### src/rtl/xbar_slave_arbiter.sv
// Per-slave arbiter for a 4x4 crossbar: round-robin among masters addressing
// this slave, single outstanding transaction, and a timeout on the slave ack.
module xbar_slave_arbiter #(
   parameter int         N_MASTERS = 4,
   parameter int         ADDR_W    = 32,
   parameter int         DATA_W    = 32,
   parameter logic [1:0] SLAVE_ID  = 2'b00,
   parameter int         TIMEOUT   = 16
) (
   input  logic                        iClk,
   input  logic                        iRst,
   input  logic [N_MASTERS-1:0]        iReq,
   input  logic [N_MASTERS*ADDR_W-1:0] iAddr,
   input  logic [N_MASTERS*DATA_W-1:0] iWdata,
   input  logic [N_MASTERS-1:0]        iOper,
   output logic [N_MASTERS-1:0]        oAck,
   output logic                        oErr,
   output logic [DATA_W-1:0]           oRdata,
   output logic [N_MASTERS-1:0]        oGrant,
   output logic                        oSlv_req,
   output logic [ADDR_W-1:0]           oSlv_addr,
   output logic [DATA_W-1:0]           oSlv_wdata,
   output logic                        oSlv_oper,
   input  logic                        iSlv_ack,
   input  logic [DATA_W-1:0]           iSlv_rdata
);

   localparam int IDX_W = (N_MASTERS > 1) ? $clog2(N_MASTERS) : 1;
   localparam int CNT_W = $clog2(TIMEOUT);

   typedef enum logic [1:0] {S_IDLE, S_BUS, S_RESP} state_t;

   state_t                 state_q, state_d;
   logic [IDX_W-1:0]       ptr_q, ptr_d;
   logic [IDX_W-1:0]       owner_q, owner_d;
   logic [CNT_W-1:0]       cnt_q, cnt_d;
   logic [N_MASTERS-1:0]   ack_q, ack_d;
   logic                   err_q, err_d;
   logic [DATA_W-1:0]      rdata_q, rdata_d;
   logic [N_MASTERS-1:0]   grant_q, grant_d;
   logic                   slv_req_q, slv_req_d;
   logic [ADDR_W-1:0]      slv_addr_q, slv_addr_d;
   logic [DATA_W-1:0]      slv_wdata_q, slv_wdata_d;
   logic                   slv_oper_q, slv_oper_d;

   logic [N_MASTERS-1:0]   elig;
   logic                   any_elig;
   logic [IDX_W-1:0]       win;
   logic [IDX_W-1:0]       idx;

   // A master is eligible only when its address top bits select this slave
   for (genvar i = 0; i < N_MASTERS; i++) begin : g_elig
      assign elig[i] = iReq[i] & (iAddr[i*ADDR_W + ADDR_W-1 -: 2] == SLAVE_ID);
   end

   // Round-robin pick: first eligible index starting at ptr, wrapping
   always_comb begin
      any_elig = 1'b0;
      win      = '0;
      idx      = '0;
      for (int k = 0; k < N_MASTERS; k++) begin
         idx = IDX_W'((int'(ptr_q) + k) % N_MASTERS);
         if (!any_elig && elig[idx]) begin
            any_elig = 1'b1;
            win      = idx;
         end
      end
   end

   // FSM next state and registered-output next values
   always_comb begin
      state_d     = state_q;
      ptr_d       = ptr_q;
      owner_d     = owner_q;
      cnt_d       = cnt_q;
      ack_d       = '0;
      err_d       = 1'b0;
      rdata_d     = '0;
      grant_d     = grant_q;
      slv_req_d   = slv_req_q;
      slv_addr_d  = slv_addr_q;
      slv_wdata_d = slv_wdata_q;
      slv_oper_d  = slv_oper_q;
      case (state_q)
         S_IDLE: begin
            if (any_elig) begin
               owner_d     = win;
               grant_d     = N_MASTERS'(1) << win;
               slv_addr_d  = iAddr[int'(win)*ADDR_W +: ADDR_W];
               slv_wdata_d = iWdata[int'(win)*DATA_W +: DATA_W];
               slv_oper_d  = iOper[win];
               slv_req_d   = 1'b1;
               cnt_d       = '0;
               state_d     = S_BUS;
            end
         end
         S_BUS: begin
            // an ack arriving on the last allowed cycle still counts as success
            if (iSlv_ack) begin
               rdata_d   = slv_oper_q ? '0 : iSlv_rdata;
               ack_d     = grant_q;
               slv_req_d = 1'b0;
               state_d   = S_RESP;
            end else if (cnt_q == CNT_W'(TIMEOUT-1)) begin
               err_d     = 1'b1;
               ack_d     = grant_q;
               slv_req_d = 1'b0;
               state_d   = S_RESP;
            end else begin
               cnt_d = cnt_q + CNT_W'(1);
            end
         end
         S_RESP: begin
            // the served master drops to lowest priority for the next round
            ptr_d   = IDX_W'((int'(owner_q) + 1) % N_MASTERS);
            grant_d = '0;
            state_d = S_IDLE;
         end
         default: state_d = S_IDLE;
      endcase
   end

   // State and output registers with synchronous reset
   always_ff @(posedge iClk) begin
      if (iRst) begin
         state_q     <= S_IDLE;
         ptr_q       <= '0;
         owner_q     <= '0;
         cnt_q       <= '0;
         ack_q       <= '0;
         err_q       <= 1'b0;
         rdata_q     <= '0;
         grant_q     <= '0;
         slv_req_q   <= 1'b0;
         slv_addr_q  <= '0;
         slv_wdata_q <= '0;
         slv_oper_q  <= 1'b0;
      end else begin
         state_q     <= state_d;
         ptr_q       <= ptr_d;
         owner_q     <= owner_d;
         cnt_q       <= cnt_d;
         ack_q       <= ack_d;
         err_q       <= err_d;
         rdata_q     <= rdata_d;
         grant_q     <= grant_d;
         slv_req_q   <= slv_req_d;
         slv_addr_q  <= slv_addr_d;
         slv_wdata_q <= slv_wdata_d;
         slv_oper_q  <= slv_oper_d;
      end
   end

   assign oAck       = ack_q;
   assign oErr       = err_q;
   assign oRdata     = rdata_q;
   assign oGrant     = grant_q;
   assign oSlv_req   = slv_req_q;
   assign oSlv_addr  = slv_addr_q;
   assign oSlv_wdata = slv_wdata_q;
   assign oSlv_oper  = slv_oper_q;

endmodule
### config.mk
export PLATFORM = asap7
export DESIGN_NAME = xbar_slave_arbiter
export DESIGN_NICKNAME = d
export VERILOG_FILES = /design/src/rtl/xbar_slave_arbiter.sv
export SDC_FILE = /design/constraint.sdc
export NUM_CORES = 1
export LEC_CHECK = 0
export ABC_AREA = 1
export BUFFER_PORTS_ARGS = -buffer_cell BUFx4_ASAP7_75t_R
export CAP_MARGIN = 20
export CORE_ASPECT_RATIO = 2
export CORE_MARGIN = 1.2
export CORE_UTILIZATION = 50
export CORNER = WC
export DETAILED_ROUTE_END_ITERATION = 10
export PLACE_DENSITY = 0.84
export SKIP_CTS_REPAIR_TIMING = 1
export SLEW_MARGIN = 20
export SYNTH_ARGS = -nofsm -noshare
export SYNTH_HDL_FRONTEND = slang
export SYNTH_SLANG_ARGS = --single-unit
### constraint.sdc
# times in ps, capacitances in fF
create_clock -name iClk -period 760 [get_ports iClk]
set_input_delay 76 -clock iClk [delete_from_list [all_inputs] [get_ports iClk]]
set_output_delay 76 -clock iClk [all_outputs]
set_load 0.5 [all_outputs]
==> impl_metrics.json, run 1 <==
{
  "crit_chain": "INVx2 -> AOI21x1 -> OAI21x1 -> NAND2x1 -> INVx1 -> OAI21x1 -> OAI21x1 -> BUFx6f -> BUFx16f -> BUFx24 -> AND2x2 -> AOI211x1 -> OAI21x1",
  "syn-num-nets": 1298,
  "setup_viol": 0,
  "r2r_cells": 13,
  "grt.busiest_layer": "M3",
  "root_buffer": "BUFx4",
  "worst_setup_path_start_kind": "register",
  "diodes": 0,
  "switching_power_uw": 265,
  "syn_area_sq_um": 115,
  "grt_pass1_wl_mm": 5.22,
  "run_status": "finished, final reports clean",
  "wl_per_cell_microns": 2.24,
  "nets": 1724,
  "vias_per_cell": 6.43,
  "drcViolationCount": 0,
  "synth_top_cells_by_area": "DFFHQNx1, AOI21x1, NAND2x1",
  "num_vias": 10200,
  "rsz0062_at_grt": "no",
  "chipHeight_microns": 23.8,
  "critPathKind": "reg2reg",
  "crit_required_ps": 874,
  "intPower_uw": 431,
  "drive_gt1_frac": 0.408,
  "hold_end": "oSlv_addr[6]",
  "power.leakage_uw": 2.27,
  "clk_latency_ps": 126,
  "r2r_end": "oSlv_addr[7]",
  "worst_slew_pin_slew_ps": 238,
  "endpoint_kind": "register",
  "core_sq_um": 224,
  "slew_headroom": 0.257,
  "synthDistinctLibCells": 25,
  "place_congestion": 0.565,
  "start_util": 0.513,
  "power_frac_clock": 0.244,
  "max_stage_delay_ps": 137,
  "powerDensity_nw_per_um2": 4110,
  "r2r_start": "ptr_q[0]",
  "totalPowerFinal_uw": 698,
  "cts_tree": "done",
  "fmax_ghz": 1.37,
  "grt_overflow": 0,
  "hold_viol_final": 0,
  "fin_worst_skew_ps": 7.64,
  "seq_area_frac_synth": 0.297,
  "die_area_sq_um": 313,
  "yosysTopAreaCell": "DFFHQNx1",
  "fin_tns_setup_ps": 0,
  "cts_buffer_depth": 2,
  "syn_avg_cell_area_sq_um": 0.115,
  "maxCapViolCount": 0,
  "period_share": 0.961,
  "grt_max_degree": 88,
  "syn_inst": 999,
  "areaGrowthSynthToFinish_pct": 47.6,
  "ioPinCount": 406,
  "post-route-min-period_ps": 730,
  "yosys_register_bits": 117,
  "r2r_setup_slack_ps": 30,
  "holdCritPathClass": "in2reg",
  "grtUsagem3": 0.263,
  "use_m2": 0.247,
  "synth_warnings": 1,
  "yosys.area.top_type_share": 0.297,
  "setup_slack_ps": 29.8,
  "ant_nets": 0,
  "grt_pass1_vias": 9625,
  "worst_path_most_repeated_cell": "OAI21x1",
  "hpwl_mm": 2.70,
  "htreeDepth": 4,
  "startpoint": "ptr_q[0]",
  "worstHoldPathCells": 3,
  "drtIter0Drc": 145,
  "peakVddDrop_uv": 3910,
  "numClockSinks": 117,
  "pwr-share-seq": 0.280,
  "routed_wl_mm": 3.56,
  "comb_power_share": 0.476,
  "drt_pre_antenna_iters": 6,
  "critPathArrivalTime_ps": 844,
  "cp_max_fo": 39,
  "cts_buffers": 17,
  "grt_use_total": 0.132,
  "core.rowCount": 78,
  "portBuffers": 405,
  "die_width_microns": 13.1,
  "cp_slowest_cell": "DFFHQNx1",
  "place_ws_ps": 55.5,
  "globalRoutem4Util": 0.0782,
  "clk_pin_slew_ps": 24,
  "drv_slew": 0,
  "min-delay-start": "iAddr[38]",
  "swShare": 0.380
}
==> placed cells by master (no fill, tap or decap), types with 4 or more instances in the layout <==
| master | synthesis | layout |
|---|---|---|
| NOR2x1 | 121 | 121 |
| INVx6 | 0 | 5 |
| BUFx10 | 0 | 16 |
| AND2x2 | 61 | 61 |
| INVx1 | 118 | 117 |
| BUFx3 | 15 | 4 |
| NAND3x1 | 11 | 11 |
| BUFx6f | 1 | 6 |
| BUFx4 | 1 | 406 |
| AO21x1 | 79 | 78 |
| OR3x1 | 34 | 34 |
| DFFHQNx1 | 117 | 117 |
| AOI211x1 | 22 | 22 |
| OAI21x1 | 57 | 57 |
| AOI21x1 | 160 | 160 |
| NAND2x1 | 124 | 124 |
| BUFx2 | 58 | 61 |
| AND3x1 | 5 | 5 |
| BUFx24 | 0 | 4 |
==> area by class of cell <==
class,count,area [sq um]
multi-input cells,685,69.6
well taps,156,4.55
clock buffers,18,3.81
fillers,1142,54.3
inverters,121,5.39
repair buffers,483,49.3
flip-flops and latches,117,34.1
clock inverters,14,2.87
==> worst max path at each step <==
stage	end	slack (ps)	cells past startpoint
3_5_place_dp	oSlv_addr[14]	56	12
5_1_grt	oSlv_wdata[25]	3	14
2_1_floorplan	oSlv_wdata[10]	210	13
4_1_cts	oSlv_addr[8]	52	12
6_report	oSlv_addr[7]	30	13
3_3_place_gp	oSlv_addr[4]	71	12
==> critical path: cells and delay by family, from the launching register on <==
family | cells | cell delay [ps]
buf+inv | 5 | 253
simple gates | 2 | 94
compound gates | 6 | 203
flops | 1 | 137
==> per-layer routing <==
layer,vias up,part of all wire,routed length (microns)
M1,4063,-,-
M2,5228,0.31,1100
M3,759,0.49,1740
M4,191,0.13,470
M5,2,0.071,254
M6,2,0,0
M7,-,0,0
==> registers in the layout (all words and copies together), names as in the netlist <==
name        cells
oRdata         32
oSlv_req        1
oSlv_addr      32
ptr_q           2
state_q         2
oSlv_oper       1
owner_q         2
oSlv_wdata     32
cnt_q           4
oGrant          4
oErr            1
oAck            4
==> stage by stage <==
stage | hold WS (ps) | utilization | instance area, sq um | instances
4_1_cts | -13.2 | 0.730 | 164 | 1535
6_report | 8.99 | 0.757 | 170 | 1594
3_3_place_gp | 78.8 | 0.701 | 157 | 1503
5_1_grt | 2.58 | 0.757 | 170 | 1594
2_1_floorplan | 76.4 | - | 115 | 999
3_5_place_dp | 80.8 | 0.701 | 157 | 1503
==> power by group through the flow <==
| stage | Sequential (uW) | Clock (uW) | Combinational [uW] |
|---|---|---|---|
| after floorplan | 198 | 0 | 227 |
| after global routing | 197 | 177 | 350 |
| after detailed placement | 200 | 0 | 321 |
| after CTS | 196 | 171 | 322 |
| final | 196 | 170 | 332 |
| after global placement | 200 | 0 | 319 |
==> kinds of logic (layout without fill, tap and decap cells) <==
family,after synthesis,in the layout,synth area share
simple gates,360,360,0.283
compound gates,323,323,0.319
buf+inv,197,636,0.0979
flops,117,117,0.297
xor+xnor,2,2,0.00292
==> synth_stat cells (all sizes together) <==
cell type / instances
AOI21: 160
NAND2: 126
INV: 121
NOR2: 121
DFFHQN: 117
AO21: 79
BUF: 76
AND2: 61
OAI21: 57
OR3: 34
AOI211: 22
NAND3: 11
AND3: 5
OAI22: 3
NOR3: 2
OA211: 2
XNOR2: 1
XOR2: 1
No activity file was read; power rests on OpenSTA's default activity.
==> run 2, diff against run 1 <==
--- a/config.mk
+++ b/config.mk
@@ -12,6 +12,7 @@
 export CORE_MARGIN = 1.2
 export CORE_UTILIZATION = 50
 export CORNER = WC
+export CTS_BUF_LIST = BUFx4_ASAP7_75t_R BUFx8_ASAP7_75t_R
 export DETAILED_ROUTE_END_ITERATION = 10
 export PLACE_DENSITY = 0.84
 export SKIP_CTS_REPAIR_TIMING = 1
==> impl_metrics.json, run 2 (synthesis results as in run 1) <==
{
  "run_status": "finished, final reports clean",
  "final_cell_mix": "BUFx4, AOI21x1, NAND2x1",
  "routed_wl_mm": 3.48,
  "numClockSinks": 117,
  "min-delay-start": "iAddr[47]",
  "power.leakage_uw": 2.23,
  "cp_max_fo": 39,
  "totalPowerFinal_uw": 669,
  "crit_required_ps": 867,
  "fillers": 1168,
  "wl_per_cell_microns": 2.21,
  "drive_gt1_frac": 0.399,
  "hold_viol_final": 0,
  "cts_buffer_depth": 2,
  "fin_tns_setup_ps": 0,
  "core.rowCount": 78,
  "drtIter0Drc": 137,
  "critPathKind": "reg2reg",
  "endpoint_kind": "register",
  "fin_worst_skew_ps": 7.42,
  "critPathBufInv": 5,
  "num_vias": 10100,
  "holdCritPathClass": "in2reg",
  "post-route-min-period_ps": 722,
  "critPathArrivalTime_ps": 829,
  "worst_slew_pin_slew_ps": 257,
  "cp_slowest_cell": "DFFHQNx1",
  "root_buffer": "BUFx4",
  "start_util": 0.513,
  "worst_setup_path_start_kind": "register",
  "worst_path_most_repeated_cell": "OAI21x1",
  "clk_pin_slew_ps": 27,
  "ant_nets": 0,
  "clk_latency_ps": 117,
  "vias_per_cell": 6.42,
  "core_sq_um": 224,
  "chipHeight_microns": 23.8,
  "rsz0062_at_grt": "no",
  "grt_pass1_vias": 9587,
  "layout_commonest_cell": "BUFx4",
  "grt_pass1_wl_mm": 5.20,
  "grt_use_total": 0.131,
  "diodes": 0,
  "setup_viol": 0,
  "r2r_setup_slack_ps": 38,
  "powerDensity_nw_per_um2": 3990,
  "peakVddDrop_uv": 2760,
  "htreeDepth": 4,
  "max_stage_delay_ps": 138,
  "place_congestion": 0.565,
  "grt_max_degree": 88,
  "ioPinCount": 406,
  "cts_tree": "done",
  "die_width_microns": 13.1,
  "r2r_end": "oSlv_addr[7]",
  "nets": 1704,
  "maxCapViolCount": 0,
  "cts_buffers": 17,
  "drcViolationCount": 0,
  "portBuffers": 405,
  "hold_end": "oSlv_addr[15]",
  "drv_slew": 0,
  "r2r_start": "ptr_q[0]",
  "drt_pre_antenna_iters": 3,
  "r2r_cells": 13,
  "worstHoldPathCells": 3,
  "die_area_sq_um": 313,
  "critical_path.top_delay_family": "buffers and inverters",
  "crit_chain": "INVx2 -> AOI21x1 -> OAI21x1 -> NAND2x1 -> INVx1 -> OAI21x1 -> OAI21x1 -> BUFx6f -> BUFx24 -> BUFx24 -> AND2x2 -> AOI211x1 -> OAI21x1",
  "hpwl_mm": 2.70,
  "grt_overflow": 0,
  "period_share": 0.950,
  "fmax_ghz": 1.39,
  "slew_headroom": 0.196,
  "areaGrowthSynthToFinish_pct": 45.7
}
==> run 2: changes by cell type in the layout (fill, tap and decap cells not counted) <==
cell     delta
INVx4       +1
BUFx2      -20
BUFx16f     -1
BUFx8      +16
BUFx10     -16
==> run 2: metrics by stage <==
stage / cells / utilization / setup slack (ps) / area [sq um] / hold slack (ps)
final: 1574 / 0.748 / 38.2 / 168 / 8.87
after global routing: 1574 / 0.748 / 5.32 / 168 / 0.748
after CTS: 1535 / 0.727 / 50.8 / 163 / -6.13
after detailed placement: 1503 / 0.701 / 55.5 / 157 / 80.8
after global placement: 1503 / 0.701 / 70.6 / 157 / 78.8
after floorplan: 999 / - / 210 / 115 / 76.4
==> run 2: worst register-to-register path, stage delays in order (launching register included) <==
cell      delay, ps
DFFHQNx1        138
INVx2            57
AOI21x1          58
OAI21x1          33
NAND2x1          53
INVx1            39
OAI21x1          26
OAI21x1          33
BUFx6f           46
BUFx24           54
BUFx24           73
AND2x2           48
AOI211x1         30
OAI21x1          25
==> run 2: worst max-delay path by stage <==
| stage | startpoint | to | slack (ps) | depth (start not counted) |
|---|---|---|---|---|
| global placement | ptr_q[0] | oSlv_addr[4] | 71 | 12 |
| floorplan | ptr_q[0] | oSlv_wdata[10] | 210 | 13 |
| detailed placement | ptr_q[0] | oSlv_addr[14] | 56 | 12 |
| finish | ptr_q[0] | oSlv_addr[7] | 38 | 13 |
| global route | ptr_q[0] | oSlv_wdata[25] | 5 | 14 |
| CTS | ptr_q[0] | oSlv_addr[8] | 51 | 12 |
==> run 2: routing by layer <==
layer  global-route usage  wire, microns
M6                      0              0
M2                  0.246           1080
M7                      0              0
M4                 0.0786            468
M5                 0.0563            257
M3                  0.262           1680
==> run 2: power by group <==
group / switching [uW] / total, uW / internal, uW / leakage [uW]
registers: 12.2 / 195 / 183 / 0.313
clock network: 72.4 / 142 / 69.2 / 0.0838
logic: 176 / 332 / 154 / 1.83
==> run 2: layout make-up <==
cell class,count,area (sq um),area share
Clock buffer,17,2.90,0.0173
Clock inverter,15,2.96,0.0177
Inverter,121,5.39,0.0322
Multi-Input combinational cell,685,69.6,0.416
Sequential cell,117,34.1,0.204
Tap cell,156,4.55,0.0272
Timing Repair Buffer,463,48.0,0.286
==> run 3, diff against run 2 <==
--- a/config.mk
+++ b/config.mk
@@ -14,7 +14,9 @@
 export CORNER = WC
 export CTS_BUF_LIST = BUFx4_ASAP7_75t_R BUFx8_ASAP7_75t_R
 export DETAILED_ROUTE_END_ITERATION = 10
+export MAX_ROUTING_LAYER = M5
 export PLACE_DENSITY = 0.84
+export RECOVER_POWER = 100
 export SKIP_CTS_REPAIR_TIMING = 1
 export SLEW_MARGIN = 20
 export SYNTH_ARGS = -nofsm -noshare
==> impl_metrics.json, run 3 (synthesis results as in run 1) <==
{
  "placed_area_sq_um": 157,
  "endpoint_kind": "register",
  "numClockSinks": 117,
  "max_stage_delay_ps": 131,
  "fillers": 1165,
  "root_buffer": "BUFx4",
  "die_width_microns": 13.1,
  "wl_per_cell_microns": 2.22,
  "drv_slew": 0,
  "crit_required_ps": 870,
  "clk_latency_ps": 119,
  "final_cell_mix": "BUFx4, AOI21x1, NAND2x1",
  "fin_area_sq_um": 167,
  "fin_tns_setup_ps": 0,
  "grt_pass1_vias": 9603,
  "fmax_ghz": 1.41,
  "critPathKind": "reg2reg",
  "grt_pass1_wl_mm": 5.20,
  "drt_pre_antenna_iters": 4,
  "drcViolationCount": 0,
  "start_util": 0.513,
  "maxCapViolCount": 0,
  "powerDensity_nw_per_um2": 3990,
  "vias_per_cell": 6.42,
  "cts_buffer_depth": 2,
  "cts_buffers": 17,
  "drtIter0Drc": 81,
  "critPathBufInv": 5,
  "cts_tree": "done",
  "peakVddDrop_uv": 3450,
  "diodes": 0,
  "routed_wl_mm": 3.50,
  "multi_input_area_sq_um": 69.6,
  "power.leakage_uw": 2.22,
  "rsz0062_at_grt": "no",
  "nets": 1702,
  "critical_path.top_delay_family": "buffers and inverters",
  "num_vias": 10100,
  "period_share": 0.936,
  "portBuffers": 405,
  "core_sq_um": 224,
  "worst_slew_pin_slew_ps": 280,
  "grt_use_total": 0.171,
  "areaGrowthSynthToFinish_pct": 45.0,
  "hold_viol_final": 0,
  "run_status": "finished, final reports clean",
  "htreeDepth": 4,
  "layout_commonest_cell": "BUFx4",
  "hpwl_mm": 2.75,
  "ioPinCount": 406,
  "fin_worst_skew_ps": 8.97,
  "place_congestion": 0.636,
  "ff_latch_area_sq_um": 34.1,
  "setup_viol": 0,
  "cp_max_fo": 39,
  "ant_nets": 0,
  "clk_pin_slew_ps": 27,
  "grt_max_degree": 81,
  "grt_overflow": 0,
  "cp_slowest_cell": "DFFHQNx1",
  "drive_gt1_frac": 0.398,
  "crit_chain": "INVx2 -> AOI21x1 -> OAI21x1 -> NAND2x1 -> INVx1 -> OAI21x1 -> OAI21x1 -> BUFx2 -> BUFx24 -> BUFx24 -> AND2x2 -> AOI211x1 -> OAI21x1",
  "r2r_setup_slack_ps": 48,
  "core.rowCount": 78,
  "slew_headroom": 0.127,
  "post-route-min-period_ps": 712,
  "worst_path_most_repeated_cell": "OAI21x1",
  "holdCritPathClass": "in2reg",
  "worst_setup_path_start_kind": "register",
  "chipHeight_microns": 23.8,
  "die_area_sq_um": 313,
  "critPathArrivalTime_ps": 822
}
[run 3: cell types whose count changed in the layout (fill, tap and decap cells not counted), sizes merged]
| cell | change |
|---|---|
| BUF | -2 |
| CKINVDC | -1 |
| INV | +1 |
[run 3: area by class of cell]
| cell class | instances | area share |
|---|---|---|
| repair buffers | 461 | 0.284 |
| clock inverters | 15 | 0.0164 |
| multi-input cells | 685 | 0.418 |
| flip-flops and latches | 117 | 0.205 |
| inverters | 121 | 0.0324 |
| well taps | 156 | 0.0273 |
| clock buffers | 17 | 0.0174 |
[run 3: worst paths after layout]
| kind | start | end | depth (start not counted) |
|---|---|---|---|
| max reg2reg | ptr_q[0] | oSlv_addr[14] | 13 |
| max | ptr_q[0] | oSlv_addr[14] | 13 |
| min | iAddr[52] | oSlv_addr[20] | 3 |
| min reg2reg | cnt_q[3] | cnt_q[3] | 1 |
[run 3: power by group]
group / total [uW] / switching, uW / internal (uW)
registers: 195 / 12.3 / 183
logic: 327 / 176 / 149
clock network: 143 / 73.9 / 69.4
[run 3: metrics by stage]
stage	setup WS [ps]	hold WS (ps)	power [uW]	std cells	util
detailed placement	80.7	79.8	521	1503	0.701
floorplan	210	76.4	425	999	-
global route	25.4	0.636	690	1572	0.744
finish	48.5	7.98	666	1572	0.744
CTS	73.8	-5.74	661	1535	0.726
global placement	96.4	78.8	518	1503	0.701
[run 3: tightest hold or removal path: stages]
cell and delay, ps:
BUFx4 34, AOI211x1 24, OAI21x1 15
[run 3: routing by layer]
| layer | global-route usage | vias up | routed length (microns) |
|---|---|---|---|
| M4 | 0.0653 | 179 | 422 |
| M3 | 0.268 | 730 | 1720 |
| M2 | 0.253 | 5169 | 1110 |
| M5 | 0.0529 | 0 | 242 |
| M7 | - | - | 0 |
| M1 | - | 4019 | - |
| M6 | - | 0 | 0 |
